--- src/rtl/angle_pkg.sv ---
// Shared types and constants for the angle preprocessing stage.
// Float field limits and fixed-point degree constants used by the fold logic.
package angle_pkg;

  typedef enum logic [2:0] {
    ST_IDLE   = 3'd0,
    ST_UNPACK = 3'd1,
    ST_REDUCE = 3'd2,
    ST_FOLD   = 3'd3,
    ST_DONE   = 3'd4
  } angle_state_t;

  localparam int FLT_BIAS    = 127;
  localparam int FLT_MANT_W  = 24;
  localparam int FLT_EXP_INF = 255;

  // deg * 2^frac_w; 360 << 22 still fits in 32 bits.
  function automatic logic [31:0] deg_const(input int deg, input int frac_w);
    logic [31:0] v;
    v = 32'(deg);
    return v << frac_w;
  endfunction

endpackage

--- src/rtl/angle_prep_fp32_unpack.sv ---
// Combinational IEEE-754 single split: sign, mantissa with hidden bit,
// unbiased exponent, and zero/denormal and Inf/NaN flags.
module fp32_unpack
  import angle_pkg::*;
(
  input  logic                  data,
  input  logic [30:0]           body,
  output logic                  sign,
  output logic [FLT_MANT_W-1:0] mant,
  output logic signed [9:0]     exp_unb,
  output logic                  is_zero,
  output logic                  is_special
);

  logic [7:0] exp_raw;

  assign exp_raw    = body[30:23];
  assign sign       = data;
  assign mant       = {1'b1, body[22:0]};
  assign exp_unb    = $signed({2'b00, exp_raw}) - 10'(FLT_BIAS);
  assign is_zero    = (exp_raw == 8'd0);
  assign is_special = (exp_raw == 8'(FLT_EXP_INF));

endmodule

--- src/rtl/angle_prep.sv ---
// Reduces an fp32 angle in degrees exactly modulo 360 (one shift-subtract per
// cycle) and folds it into [-90, +90] with a cosine-negate flag.
module angle_prep
  import angle_pkg::*;
#(
  parameter int FRAC_W  = 16,
  parameter int ANGLE_W = 32
) (
  input  logic               clk,
  input  logic               reset,
  input  logic [31:0]        in_data,
  input  logic               in_valid,
  output logic               in_ready,
  output logic [ANGLE_W-1:0] out_angle,
  output logic               out_neg_cos,
  output logic               out_err,
  output logic               out_valid,
  input  logic               out_ready
);

  localparam int R_W = FRAC_W + 10;
  localparam int C_W = ((ANGLE_W > R_W) ? ANGLE_W : R_W) + 2;

  localparam logic [R_W-1:0]          M     = R_W'(deg_const(360, FRAC_W));
  localparam logic [R_W:0]            M_X   = (R_W + 1)'(deg_const(360, FRAC_W));
  localparam logic signed [C_W-1:0]   D90   = C_W'(deg_const(90, FRAC_W));
  localparam logic signed [C_W-1:0]   D180  = C_W'(deg_const(180, FRAC_W));
  localparam logic signed [C_W-1:0]   D270  = C_W'(deg_const(270, FRAC_W));
  localparam logic signed [C_W-1:0]   D360  = C_W'(deg_const(360, FRAC_W));
  localparam logic signed [10:0]      S_ADJ = 11'(FRAC_W - (FLT_MANT_W - 1));

  angle_state_t state;

  logic [31:0]    in_reg;
  logic [R_W-1:0] r;
  logic [7:0]     cnt;
  logic           sign_q;
  logic           err_q;

  logic                  u_sign;
  logic [FLT_MANT_W-1:0] u_mant;
  logic signed [9:0]     u_exp;
  logic                  u_zero;
  logic                  u_special;

  fp32_unpack u_unpack (
    .data       (in_reg[31]),
    .body       (in_reg[30:0]),
    .sign       (u_sign),
    .mant       (u_mant),
    .exp_unb    (u_exp),
    .is_zero    (u_zero),
    .is_special (u_special)
  );

  // s is the left shift that places the mantissa LSB at weight 2^-FRAC_W.
  logic signed [10:0] s_val;
  logic [10:0]        rshift;
  logic [R_W-1:0]     mant_ext;
  logic [R_W-1:0]     r_shr;

  assign s_val    = $signed({u_exp[9], u_exp}) + S_ADJ;
  assign rshift   = 11'(-s_val);
  assign mant_ext = R_W'(u_mant);
  assign r_shr    = mant_ext >> rshift;

  // r < M always holds, so a single conditional subtract keeps 2r reduced.
  logic [R_W:0]   r_dbl;
  logic [R_W-1:0] r_next;

  always_comb begin
    r_dbl  = {r, 1'b0};
    r_next = (r_dbl >= M_X) ? R_W'(r_dbl - M_X) : R_W'(r_dbl);
  end

  logic [R_W-1:0]        r_fold;
  logic signed [C_W-1:0] r_s;
  logic signed [C_W-1:0] fold_ang;
  logic                  fold_neg;

  always_comb begin
    r_fold = r;
    if (sign_q && (r != '0)) begin
      r_fold = M - r;
    end
    r_s      = $signed(C_W'(r_fold));
    fold_ang = '0;
    fold_neg = 1'b0;
    if (r_s < D90) begin
      fold_ang = r_s;
    end else if (r_s < D270) begin
      fold_ang = D180 - r_s;
      fold_neg = 1'b1;
    end else begin
      fold_ang = r_s - D360;
    end
    if (err_q) begin
      fold_ang = '0;
      fold_neg = 1'b0;
    end
  end

  always_ff @(posedge clk) begin
    if (reset) begin
      state       <= ST_IDLE;
      in_reg      <= '0;
      r           <= '0;
      cnt         <= '0;
      sign_q      <= 1'b0;
      err_q       <= 1'b0;
      out_angle   <= '0;
      out_neg_cos <= 1'b0;
      out_err     <= 1'b0;
    end else begin
      case (state)
        ST_IDLE: begin
          if (in_valid) begin
            in_reg <= in_data;
            state  <= ST_UNPACK;
          end
        end
        ST_UNPACK: begin
          sign_q <= u_sign;
          err_q  <= u_special;
          cnt    <= '0;
          if (u_zero || u_special) begin
            r     <= '0;
            state <= ST_FOLD;
          end else if (s_val <= 11'sd0) begin
            r     <= r_shr;
            state <= ST_FOLD;
          end else begin
            r     <= mant_ext;
            cnt   <= 8'(s_val);
            state <= ST_REDUCE;
          end
        end
        ST_REDUCE: begin
          r   <= r_next;
          cnt <= cnt - 8'd1;
          if (cnt == 8'd1) begin
            state <= ST_FOLD;
          end
        end
        ST_FOLD: begin
          out_angle   <= ANGLE_W'(fold_ang);
          out_neg_cos <= fold_neg;
          out_err     <= err_q;
          state       <= ST_DONE;
        end
        ST_DONE: begin
          if (out_ready) begin
            state <= ST_IDLE;
          end
        end
        default: state <= ST_IDLE;
      endcase
    end
  end

  assign in_ready  = (state == ST_IDLE);
  assign out_valid = (state == ST_DONE);

endmodule

--- config.mk ---
export PLATFORM = asap7
export DESIGN_NAME = angle_prep
export DESIGN_NICKNAME = d
export VERILOG_FILES = /design/src/rtl/angle_pkg.sv /design/src/rtl/angle_prep_fp32_unpack.sv /design/src/rtl/angle_prep.sv
export SDC_FILE = /design/constraint.sdc
export NUM_CORES = 1
export LEC_CHECK = 0
export BUFFER_PORTS_ARGS = -buffer_cell BUFx2_ASAP7_75t_R
export CORE_ASPECT_RATIO = 1.75
export CORE_MARGIN = 0.75
export CORE_UTILIZATION = 35
export CORNER = TC
export DETAILED_ROUTE_END_ITERATION = 7
export SYNTH_ARGS = -nofsm -noshare
export SYNTH_HDL_FRONTEND = slang
export SYNTH_SLANG_ARGS = --single-unit
--- constraint.sdc ---
# times in ps, capacitances in fF
create_clock -name clk -period 450 [get_ports clk]
set_input_delay 67.5 -clock clk [delete_from_list [all_inputs] [get_ports clk]]
set_output_delay 67.5 -clock clk [all_outputs]
set_load 5 [all_outputs]
Word-level counts from Yosys, hierarchy flattened
Index checks and enable logic that the tools add are counted.

word-level totals
  register bits after elaboration = 105
  latch bits = 0
  RAM bits = 0
  bits in read-only memories = 0
  bits of input ports = 36
  output and inout port bits = 36
  logic and storage cells = 59
  memories = 0

operators by class
  add/subtract/negate cells = 8
  $mul = 0
  div/mod/pow operators = 0
  order comparisons = 4
  eq/ne operators = 9
  shift operators = 1
  mux-type cells = 20
  bitwise gates (word level) = 0
  reductions and logical operators = 8

operators with widths
  operator                count
  $mux 26                 4
  $mux 32                 3
  $pmux 26 s2             1
  $ge 27x25->1 const B    1
  $sub 24x26->27 const A  1
  $sub 26x25->27 const B  1
  $lt 26x23->1 const B    1
  $lt 26x25->1 const B    1
  $reduce_bool 26->1      1
  $shr 24x11->26          1
  $sub 25x26->26 const A  1
  $sub 26x25->26 const B  1
  $mux 8                  2
  $pmux 8 s2              1
  $pmux 3 s5              1
  $le 11x1->1 const B     1
  $neg 11->11             1
  $add 9x4->10 const B    1
  $mux 3                  3
  $sub 8x7->9 const B     1
  $eq 8x1->1 const B      1
  $eq 8x8->1 const B      1
  $logic_not 8->1         1
  $sub 8x1->8 const B     1
  12 further kinds        18

Logic depth before layout (Yosys ltp)
Gate-level depths: netlist of run 1.

  depth after elaboration = 7
  gate-level depth with buffers = 14
  mapped depth without buffers = 9

Cells and area by module
Synthesis of run 1 repeated with hierarchy kept, for this count alone.

unflattened totals
  cells, all modules = 981
  area total of the unflattened synthesis = 111.202 um^2

modules (own cells, without submodules)
  module       instances  cells each  area an instance (um^2)  seq. area each (um^2)
  angle_prep   1          935         107.061                  29.160
  fp32_unpack  1          46          4.141                    0.000

Worst setup path after synthesis of run 1
No wires, ideal clock.

  path type = register -> register
  start = register r[4]
  end = register out_angle[4]
  library setup time = 20.9 ps
  arrival time = 431.5 ps
  data required time = 429.1 ps
  setup slack = -2.4 ps
  stages on the path, launching flop included = 13
  path buffers = 3
  clock period less this slack = 452.4 ps
  cell sequence = DFFHQNx1 -> BUFx2 -> AND5x1 -> AND5x1 -> AO21x1 -> XNOR2x2 -> AO32x1 -> OA31x2 -> BUFx6f -> BUFx6f -> OA211x2 -> OAI22x1 -> AND5x1

on the way
  word-level cells in the longest chain between the ends = 7
  elaborated cells on any way between the ends = 11
  classes of those cells = 3 x add/sub; 2 x order compare; 4 x mux; 2 x reduce/logical

RTL lines
  what                                                                    line               source
  start, declared                                                         angle_prep.sv:35   logic [R_W-1:0] r;
  start signal, assigned                                                  angle_prep.sv:130  r <= r_shr;
  start signal, assigned                                                  angle_prep.sv:133  r <= mant_ext;
  start signal, assigned                                                  angle_prep.sv:139  r <= r_next;
  parallel branches: the longest is 2 deep, another holds $sub 25x26->26  n/a
  $mux 26 *                                                               angle_prep.sv:83   if (sign_q && (r != '0)) begin
  $sub 26x25->27, or another cell as far along                            angle_prep.sv:95   fold_ang = r_s - D360;
  $mux 32                                                                 angle_prep.sv:91   end else if (r_s < D270) begin
  $mux 32 *                                                               angle_prep.sv:89   if (r_s < D90) begin
  $mux 32 *                                                               angle_prep.sv:97   if (err_q) begin
  end signal, assigned                                                    angle_prep.sv:146  out_angle <= ANGLE_W'(fold_ang);
  end, declared                                                           angle_prep.sv:14   output logic [ANGLE_W-1:0] out_angle,

Mark *: on every way between the ends.
A chain may end at the register's enable or synchronous reset.

Worst setup path in the final report of run 1
  start = register r[7]
  end = register out_angle[20]

Same word-level chain as after synthesis.

==> results of run 1 <==
-- cell type report --
type	instances	area, µm²
fillers	1801	203.8
multi-input cells	727	80.28
flip-flops and latches	100	29.16
repair buffers	170	14.57
well taps	180	5.249
inverters	91	3.995
clock buffers	13	2.391
clock inverters	3	0.4666
-- routing by layer --
layer  wire length [µm]  vias to the layer above  global-route usage
M1                    -                     3862                   -
M2                 1006                     5342              0.1584
M3                 1798                      345              0.2235
M4                  141                       66             0.01684
M5                   94                        2             0.02601
M6                    0                        0                   0
M7                    0                        -                   0
-- cells in the mapped netlist (2+ instances only) --
library cell | instances | share of area
OA21x2 | 53 | 0.045
OR2x2 | 44 | 0.032
AO21x1 | 62 | 0.045
BUFx3 | 10 | 0.0073
AO21x2 | 2 | 0.0017
OAI22x1 | 5 | 0.0061
OR4x1 | 31 | 0.026
AND2x2 | 52 | 0.038
OA211x2 | 92 | 0.089
BUFx6f | 8 | 0.0097
NAND3x1 | 3 | 0.0040
INVx1 | 91 | 0.033
XOR2x2 | 6 | 0.0080
NOR2x1 | 30 | 0.022
OR3x1 | 60 | 0.044
NOR3x1 | 5 | 0.0067
AO22x1 | 3 | 0.0033
AO221x1 | 9 | 0.011
XNOR2x2 | 21 | 0.028
AND5x1 | 6 | 0.0058
OAI21x1 | 30 | 0.029
AO31x2 | 20 | 0.039
OA31x2 | 3 | 0.0054
BUFx2 | 75 | 0.045
AND4x1 | 14 | 0.012
AO32x1 | 19 | 0.018
OA222x2 | 14 | 0.020
NAND2x1 | 56 | 0.041
AND3x1 | 40 | 0.029
OR5x1 | 8 | 0.0077
AOI21x1 | 12 | 0.012
DFFHQNx1 | 100 | 0.24
AOI22x1 | 3 | 0.0036
OA22x2 | 7 | 0.0085
AOI211x1 | 8 | 0.012
-- critical path: cells and delay by family, from the launching register on --
family | cells | cell delay, ps
DFF | 1 | 63
AOI/OAI and AO/OA | 3 | 116
buffers and inverters | 1 | 37
and+or+nand+nor | 6 | 220
-- where the power goes --
part / internal [mW] / switching (mW) / leakage [nW]
clock network: 0.109 / 0.0972 / 3.67
registers: 0.334 / 0.0439 / 22.3
logic: 0.488 / 0.501 / 102
total: 0.931 / 0.642 / 128
-- path summary, 6_finish.rpt --
path | from | end | cells after the start
worst max register to register | r[7]$_SDFFE_PP0P_ | out_angle[20]$_SDFFE_PP0P_ | 10
worst max-delay path | r[7]$_SDFFE_PP0P_ | out_angle[20]$_SDFFE_PP0P_ | 10
worst min register to register | out_angle[12]$_SDFFE_PP0P_ | out_angle[12]$_SDFFE_PP0P_ | 1
worst min-delay path | out_ready | state[2]$_SDFFE_PP0P_ | 3
-- stage by stage --
stage | power [mW] | cell area (µm²) | TNS [ps]
after floorplan | 1.190 | 120.5 | 0
after global placement | 1.323 | 130.5 | -28.09
after detailed placement | 1.328 | 130.5 | -46.52
after CTS | 1.541 | 134.2 | -0.3858
after global routing | 1.626 | 136.1 | -18.64
final | 1.573 | 136.1 | 0
-- cells in the final DEF (no fill, tap or decap), types with 6 or more instances in the layout --
cell and n:
OR5x1 8, XOR2x2 6, BUFx8 9, OA21x2 54, NOR2x1 30, AO32x1 19, OA211x2 92, BUFx2 71
NAND2x1 56, BUFx6f 12, AO21x1 61, XNOR2x2 21, DFFHQNx1 100, AO221x1 9, OR3x1 60, OA222x2 14
AND2x2 52, OAI21x1 30, AOI211x1 8, INVx1 90, OA22x2 7, OR4x1 31, AOI21x1 12, AND3x1 38
AND4x1 12, BUFx3 86, AO31x2 20, OR2x2 44
-- logic make-up after synthesis --
group	after synthesis	share of synthesized area
AOI/OAI and AO/OA	345	0.3527
xor gates and xnor gates	28	0.03739
buffers and inverters	185	0.09753
DFF	100	0.2420
and+or+nand+nor	352	0.2703
-- repair_timing --
item                       in CTS  in global routing
setup buffers                   5                 12
resized for setup               2                 11
pin swaps                       1                  5
gates cloned                    2                  4
setup endpoints to repair      12                 13
==> flow_summary.yaml, run 1 <==
flow_run:
  drv.max_cap_violation_count: 0
pwr:
  p_per_area_mw_per_mm2: 11560
  peakVddDrop_mv: 3.356
  cellLeakagePower_nw: 128.2
routing:
  drcViolationCount: 0
  drt-total-wl_mm: 3.041
  num_vias: 9617
  detail_route.wl_per_cell_um: 2.368
  drtAntennaViolNets: 0
  detail_route.iter0.violations: 232
  route.detailed.vias_per_inst: 7.490
  detailedRoute.firstPassIterationCount: 4
placement:
  io_buffers: 71
  hpwlAfterDp_mm: 2.344
  routabilityCongestion: 0.5626
  placed_cells: 1245
  pre_cts_slack_ps: -7.009
grt:
  grt_pass1_wl_mm: 4.579
  grt_overflow_total: 0
  global_route.usage.total: 0.08927
  grt_max_degree: 69
  grt_pass1_vias: 8923
cells_and_area:
  postLayoutCoreUtil: 0.4005
  largest_reg_flops: 32
  drive_gt1_frac: 0.4674
  final_net_count: 1135
  area_delta_synth_final_pct: 12.96
  layout.cells.non_filler: 1284
  antenna_cells_inserted: 0
cts:
  cts_inserted_buffers: 9
  clock_tree_from_tritoncts: "built"
  cts.sink_count: 100
  clock_latency_ps: 58
  ctsRootBufferMaster: "BUFx8"
  postCtsHoldBufs: 0
  ctsHtreeMaxLevel: 3
  clk_pin_slew_worst_paths_ps: 20
  clock_tree_buf_depth: 2
logic_synthesis:
  yosysWarnings: 1
  mappedNetlistArea_um2: 120.5
  synth.ff_latch_count: 100
  synthesis.instances: 1010
  synth_cell_type_count: 43
  synth.avg_cell_area_um2: 0.1193
  postSynth.topFlopCell: "DFFHQNx1"
  synth-seq-area-share: 0.2420
  mappedNetlistNets: 1046
  synth-async-reset-ratio: 0
critical_path:
  crit_chain: "AND4x2 > AND2x2 > AO31x2 > BUFx3 > OR5x1 > AO222x2 > OR3x1 > OR4x1 > OA211x2 > OR3x1"
  crit_slowest_cell: "DFFHQNx1"
  worst-r2r-setup-slack_ps: 3
  crit_required_ps: 503
  timing.critical_path.arrival_ps: 500
  setup.worst_path.start_class: "register"
  endpoint_kind: "register"
  critical-path-max-stage-delay_ps: 63
  timing.critical_path.fanout_max: 16
  worst_path_most_repeated_cell: "OR3x1"
  worstSetupPathType: "register to register"
sta:
  layout_min_cycle_time_ps: 447.0
  final_min_period_over_clock_period: 0.9934
  setup_viol: 0
  max_freq_ghz: 2.237
  drv_slew: 0
  final.hold.worst_slack_ps: 33.66
  worst_max_slew_pin_slew_ps: 171.2
  clock_skew_ps: 3.878
  final_count_of_hold_timing_violations: 0
  postLayoutSetupSlackWorst_ps: 2.969
  max_slew_headroom: 0.4651
  setup_repair_after_global_routing_missed_its_margin: "true"
worst_hold_path:
  hp-class: "primary input to register"
floorplan:
  core_footprint_um2: 339.9
  die-width_um: 15.53
  die_h_um: 26.04
  std_cell_rows: 90
  io_pins: 72
  fp.dieArea_um2: 404.3
  starting_utilization_of_the_core_area: 0.3545
run_status:
  run_status: "completed"
(Power assumes the default switching activity.)
==> run 2: changes to the inputs <==
--- a/config.mk
+++ b/config.mk
@@ -7,7 +7,6 @@
 export LEC_CHECK = 0
 export BUFFER_PORTS_ARGS = -buffer_cell BUFx2_ASAP7_75t_R
 export CORE_ASPECT_RATIO = 1.75
-export CORE_MARGIN = 0.75
 export CORE_UTILIZATION = 35
 export CORNER = TC
 export DETAILED_ROUTE_END_ITERATION = 7
==> run 2 against run 1 <==
Against the previous run: total power down 0.61%; first-iteration DRC count fell by 8.2%; sequential power hardly changed; critical endpoint unchanged; non-clock buffer count fell by 7; wire length decreased by 0.46%.
==> flow_summary.yaml, run 2 (synthesized netlist as in run 1, its figures left out) <==
run_status:
  run_status: "completed"
cells_and_area:
  antenna_cells_inserted: 0
  drive_gt1_frac: 0.4635
  area_delta_synth_final_pct: 12.15
  final_net_count: 1127
  mostFrequentLayoutCells: "DFFHQNx1, OA211x2, INVx1"
  mostFrequentLayoutCell: "DFFHQNx1"
  largest_reg_flops: 32
placement:
  hpwlAfterDp_mm: 2.377
  io_buffers: 71
  routabilityCongestion: 0.5668
cts:
  cts.sink_count: 100
  clk_pin_slew_worst_paths_ps: 21
  ctsHtreeMaxLevel: 3
  cts_inserted_buffers: 9
  clock_tree_buf_depth: 2
  ctsRootBufferMaster: "BUFx8"
  clock_latency_ps: 60
  clock_tree_from_tritoncts: "built"
routing:
  detail_route.iter0.violations: 213
  detailedRoute.firstPassIterationCount: 4
  top_signal_layer_used: "M5"
  drtAntennaViolNets: 0
  detail_route.wl_per_cell_um: 2.372
  drcViolationCount: 0
  num_vias: 9594
  wirelength_m2_mm: 1.021
  drt-total-wl_mm: 3.027
  m3_wirelength_mm: 1.755
  wl_m4_um: 131
  route.detailed.vias_per_inst: 7.519
sta:
  setup_repair_after_global_routing_missed_its_margin: "false"
  max_freq_ghz: 2.265
  setup_viol: 0
  worst_max_slew_pin_slew_ps: 176.4
  final_count_of_hold_timing_violations: 0
  clock_skew_ps: 4.669
  max_slew_headroom: 0.4488
  setup_total_negative_slack_ps: 0
  final_min_period_over_clock_period: 0.9812
  layout_min_cycle_time_ps: 441.5
  drv_slew: 0
floorplan:
  std_cell_rows: 90
  core_footprint_um2: 339.9
  die_h_um: 26.54
  starting_utilization_of_the_core_area: 0.3545
  fp.dieArea_um2: 425.4
  die-width_um: 16.03
  io_pins: 72
critical_path:
  endpoint_kind: "register"
  worstSetupPathType: "register to register"
  crit_required_ps: 504
  timing.critical_path.fanout_max: 7
  setup.worst_path.start_class: "register"
  timing.critical_path.arrival_ps: 495
grt:
  grt_overflow_total: 0
  grt_max_degree: 69
  grt_pass1_vias: 8853
  grt_pass1_wl_mm: 4.624
  global_route.usage.total: 0.08516
pwr:
  p_per_area_mw_per_mm2: 11570
  fin_total_pwr_mw: 1.563
  cellLeakagePower_nw: 127.4
  peakVddDrop_mv: 2.792
flow_run:
  drv.max_cap_violation_count: 0
worst_hold_path:
  hp-class: "primary input to register"
==> run 2: cell count changes in the layout (fill, tap and decap cells not counted) <==
cell          change
INVx3             -1
DFFHQNx2          +1
CKINVDCx5p33      -1
AND5x2            -1
DFFHQNx1          -1
OA31x2            -1
BUFx6f            -2
BUFx24            +2
BUFx2             +2
BUFx10            -3
BUFx3             -5
AND5x1            +1
BUFx4f            +1
==> run 2: cell type report <==
cell class | count | area (µm²)
flip-flops and latches | 100 | 29.17
fillers | 1773 | 204.7
inverters | 91 | 3.995
clock inverters | 1 | 0.07290
well taps | 180 | 5.249
multi-input cells | 726 | 79.88
clock buffers | 15 | 2.829
repair buffers | 163 | 13.92
==> run 2: metal layers <==
layer	up-vias	global-route usage
M1	3843	-
M2	5303	0.1518
M3	383	0.2087
M4	65	0.01241
M5	0	0.03351
M6	0	0
M7	-	0
==> run 2: path summary, 6_finish.rpt <==
| check | from | to | slack (ps) | cells after the start |
|---|---|---|---|---|
| min | out_ready | state[2]$_SDFFE_PP0P_ | 34 | 3 |
| min reg2reg | out_angle[15]$_SDFFE_PP0P_ | out_angle[15]$_SDFFE_PP0P_ | 52 | 1 |
| max | r[3]$_SDFFE_PP0P_ | out_angle[20]$_SDFFE_PP0P_ | 8 | 11 |
| max reg2reg | r[3]$_SDFFE_PP0P_ | out_angle[20]$_SDFFE_PP0P_ | 8 | 11 |
==> run 2: worst max-delay path, stage by stage, from the launching register on <==
cell and delay [ps]:
DFFHQNx1 56, BUFx3 27, AND5x1 41, AND5x1 47, AO21x2 27, XNOR2x2 37
AO32x1 35, OA31x2 37, BUFx6f 27, OR4x1 35, OA211x2 37, OR3x1 29
==> run 2: stage by stage <==
step | hold WS, ps | cells | cell area, µm² | setup WS [ps] | utilization
floorplan | 50.70 | 1010 | 120.5 | 1.535 | -
global placement | 53.16 | 1250 | 131.0 | -2.311 | 0.3855
detailed placement | 52.57 | 1250 | 131.0 | -4.357 | 0.3855
CTS | 31.73 | 1272 | 134.7 | 0.4542 | 0.3964
global route | 31.14 | 1276 | 135.1 | 0.2994 | 0.3976
finish | 34.49 | 1276 | 135.1 | 8.462 | 0.3976
==> run 2: timing repair <==
item | in CTS | in global routing
resized for setup | 3 | 4
hold buffers | 0 | 0
cloned | 1 | 0
pin swaps | 1 | 4
endpoints found under the setup margin | 11 | 20
setup buffers | 5 | 4
==> run 2: report_power, final <==
group | internal (mW) | leakage, nW | switching, mW
clock | 0.126 | 4.07 | 0.0975
combinational | 0.473 | 101 | 0.491
sequential | 0.334 | 22.3 | 0.0424
total | 0.933 | 127 | 0.631
==> run 3: changes to the inputs <==
--- a/config.mk
+++ b/config.mk
@@ -10,6 +10,7 @@
 export CORE_UTILIZATION = 35
 export CORNER = TC
 export DETAILED_ROUTE_END_ITERATION = 7
+export RECOVER_POWER = 25
 export SYNTH_ARGS = -nofsm -noshare
 export SYNTH_HDL_FRONTEND = slang
 export SYNTH_SLANG_ARGS = --single-unit
==> run 3 against run 2 <==
Against the previous run: clock skew stayed put; global-route usage stayed put; setup slack stayed put; design area hardly changed; critical path type unchanged; highest routed layer unchanged.
==> flow_summary.yaml, run 3 (synthesized netlist as in run 1, its figures left out) <==
critical_path:
  reg2reg_depth: 11
  crit_required_ps: 504
  worstSetupPathType: "register to register"
  endpoint_kind: "register"
  setup.worst_path.start: "r[3]$_SDFFE_PP0P_"
  termination_of_the_worst_setup_path: "out_angle[20]$_SDFFE_PP0P_"
  worst_r2r_startpoint: "r[3]$_SDFFE_PP0P_"
  worst-r2r-setup-slack_ps: 8
  setup.worst_path.start_class: "register"
  worstReg2RegEnd: "out_angle[20]$_SDFFE_PP0P_"
  timing.critical_path.fanout_max: 7
  timing.critical_path.arrival_ps: 495
flow_run:
  drv.max_cap_violation_count: 0
floorplan:
  std_cell_rows: 90
  core_footprint_um2: 339.9
  fp.dieArea_um2: 425.4
  die_h_um: 26.54
  io_pins: 72
  die-width_um: 16.03
  starting_utilization_of_the_core_area: 0.3545
cells_and_area:
  drive_gt1_frac: 0.4635
  final.fill_count: 1773
  mostFrequentLayoutCells: "DFFHQNx1, OA211x2, INVx1"
  area_delta_synth_final_pct: 12.14
  antenna_cells_inserted: 0
  final_net_count: 1127
  layout.cells.non_filler: 1276
  mostFrequentLayoutCell: "DFFHQNx1"
  largest_reg_flops: 32
sta:
  setup_repair_after_global_routing_missed_its_margin: "false"
  layout_min_cycle_time_ps: 441.5
  setup_viol: 0
  final_count_of_hold_timing_violations: 0
  max_slew_headroom: 0.4488
  clock_skew_ps: 4.669
  drv_slew: 0
  worst_max_slew_pin_slew_ps: 176.4
  final_min_period_over_clock_period: 0.9812
  max_freq_ghz: 2.265
placement:
  io_buffers: 71
  hpwlAfterDp_mm: 2.377
  routabilityCongestion: 0.5668
  placed_cells: 1250
worst_hold_path:
  timing.hold.worst.start: "out_ready"
  hp-class: "primary input to register"
  timing.hold.worst_path_depth: 3
routing:
  drcViolationCount: 0
  detail_route.wl_per_cell_um: 2.373
  num_vias: 9596
  detailedRoute.firstPassIterationCount: 4
  drt-total-wl_mm: 3.028
  detail_route.iter0.violations: 210
  drtAntennaViolNets: 0
  route.detailed.vias_per_inst: 7.520
cts:
  cts_inserted_buffers: 9
  clock_tree_from_tritoncts: "built"
  clock_latency_ps: 60
  clk_pin_slew_worst_paths_ps: 21
  ctsHtreeMaxLevel: 3
  cts.sink_count: 100
  ctsRootBufferMaster: "BUFx8"
  clock_tree_buf_depth: 2
pwr:
  cellLeakagePower_nw: 127.3
  peakVddDrop_mv: 2.792
  fin_total_pwr_mw: 1.563
  p_per_area_mw_per_mm2: 11570
run_status:
  run_status: "completed"
grt:
  grt_overflow_total: 0
  grt_pass1_wl_mm: 4.624
  grt_max_degree: 69
  grt_pass1_vias: 8853
  global_route.usage.total: 0.08516
## run 3: worst max-delay path, cell delays in order (launching register included)
cell and delay [ps]:
DFFHQNx1 56, BUFx3 27, AND5x1 41, AND5x1 47
AO21x2 27, XNOR2x2 37, AO32x1 35, OA31x2 37
BUFx6f 27, OR4x1 35, OA211x2 37, OR3x1 29
## run 3: where the power goes
| group | internal (mW) | total (mW) | switching, mW |
|---|---|---|---|
| registers | 0.334 | 0.376 | 0.0424 |
| clock network | 0.126 | 0.223 | 0.0975 |
| logic | 0.473 | 0.964 | 0.491 |
## run 3: how the worst min path moves through the flow
stage / to / slack (ps)
floorplan: out_angle[12]$_SDFFE_PP0P_ / 51
global placement: out_angle[16]$_SDFFE_PP0P_ / 53
detailed placement: out_angle[15]$_SDFFE_PP0P_ / 53
CTS: state[2]$_SDFFE_PP0P_ / 32
global route: state[2]$_SDFFE_PP0P_ / 31
finish: state[2]$_SDFFE_PP0P_ / 34
## run 3: routing by layer
metal / routed length, µm / up-vias / part of all wire / global-route usage
M7: 0 / - / 0 / 0
M6: 0 / 0 / 0 / 0
M5: 118 / 0 / 0.039 / 0.03351
M4: 131 / 65 / 0.043 / 0.01241
M3: 1756 / 383 / 0.58 / 0.2087
M2: 1021 / 5305 / 0.34 / 0.1518
M1: - / 3843 / - / -
## run 3: final cells by class
cell class                      count  area, µm²  area share
Multi-Input combinational cell    726      79.88      0.5912
Sequential cell                   100      29.17      0.2159
Timing Repair Buffer              163      13.91      0.1029
Tap cell                          180      5.249     0.03885
Inverter                           91      3.995     0.02957
Clock buffer                       15      2.829     0.02093
Clock inverter                      1    0.07290   0.0005395
## run 3: through the flow
| stage | TNS [ps] | hold slack (ps) | util | worst slack, ps | instance area (µm²) |
|---|---|---|---|---|---|
| after floorplan | 0 | 50.70 | - | 1.535 | 120.5 |
| after global placement | -8.968 | 53.16 | 0.3855 | -2.311 | 131.0 |
| after detailed placement | -25.28 | 52.57 | 0.3855 | -4.357 | 131.0 |
| after CTS | 0 | 31.73 | 0.3964 | 0.4542 | 134.7 |
| after global routing | 0 | 31.14 | 0.3976 | 0.2994 | 135.1 |
| final | 0 | 34.49 | 0.3976 | 8.462 | 135.1 |
## run 3: repair_timing
| action | 4_1_cts | 5_1_grt |
|---|---|---|
| endpoints found under the setup margin | 11 | 20 |
| resized for setup | 3 | 4 |
| pin swaps | 1 | 4 |
| hold buffers | 0 | 0 |
| setup buffers | 5 | 4 |
| gates cloned | 1 | 0 |
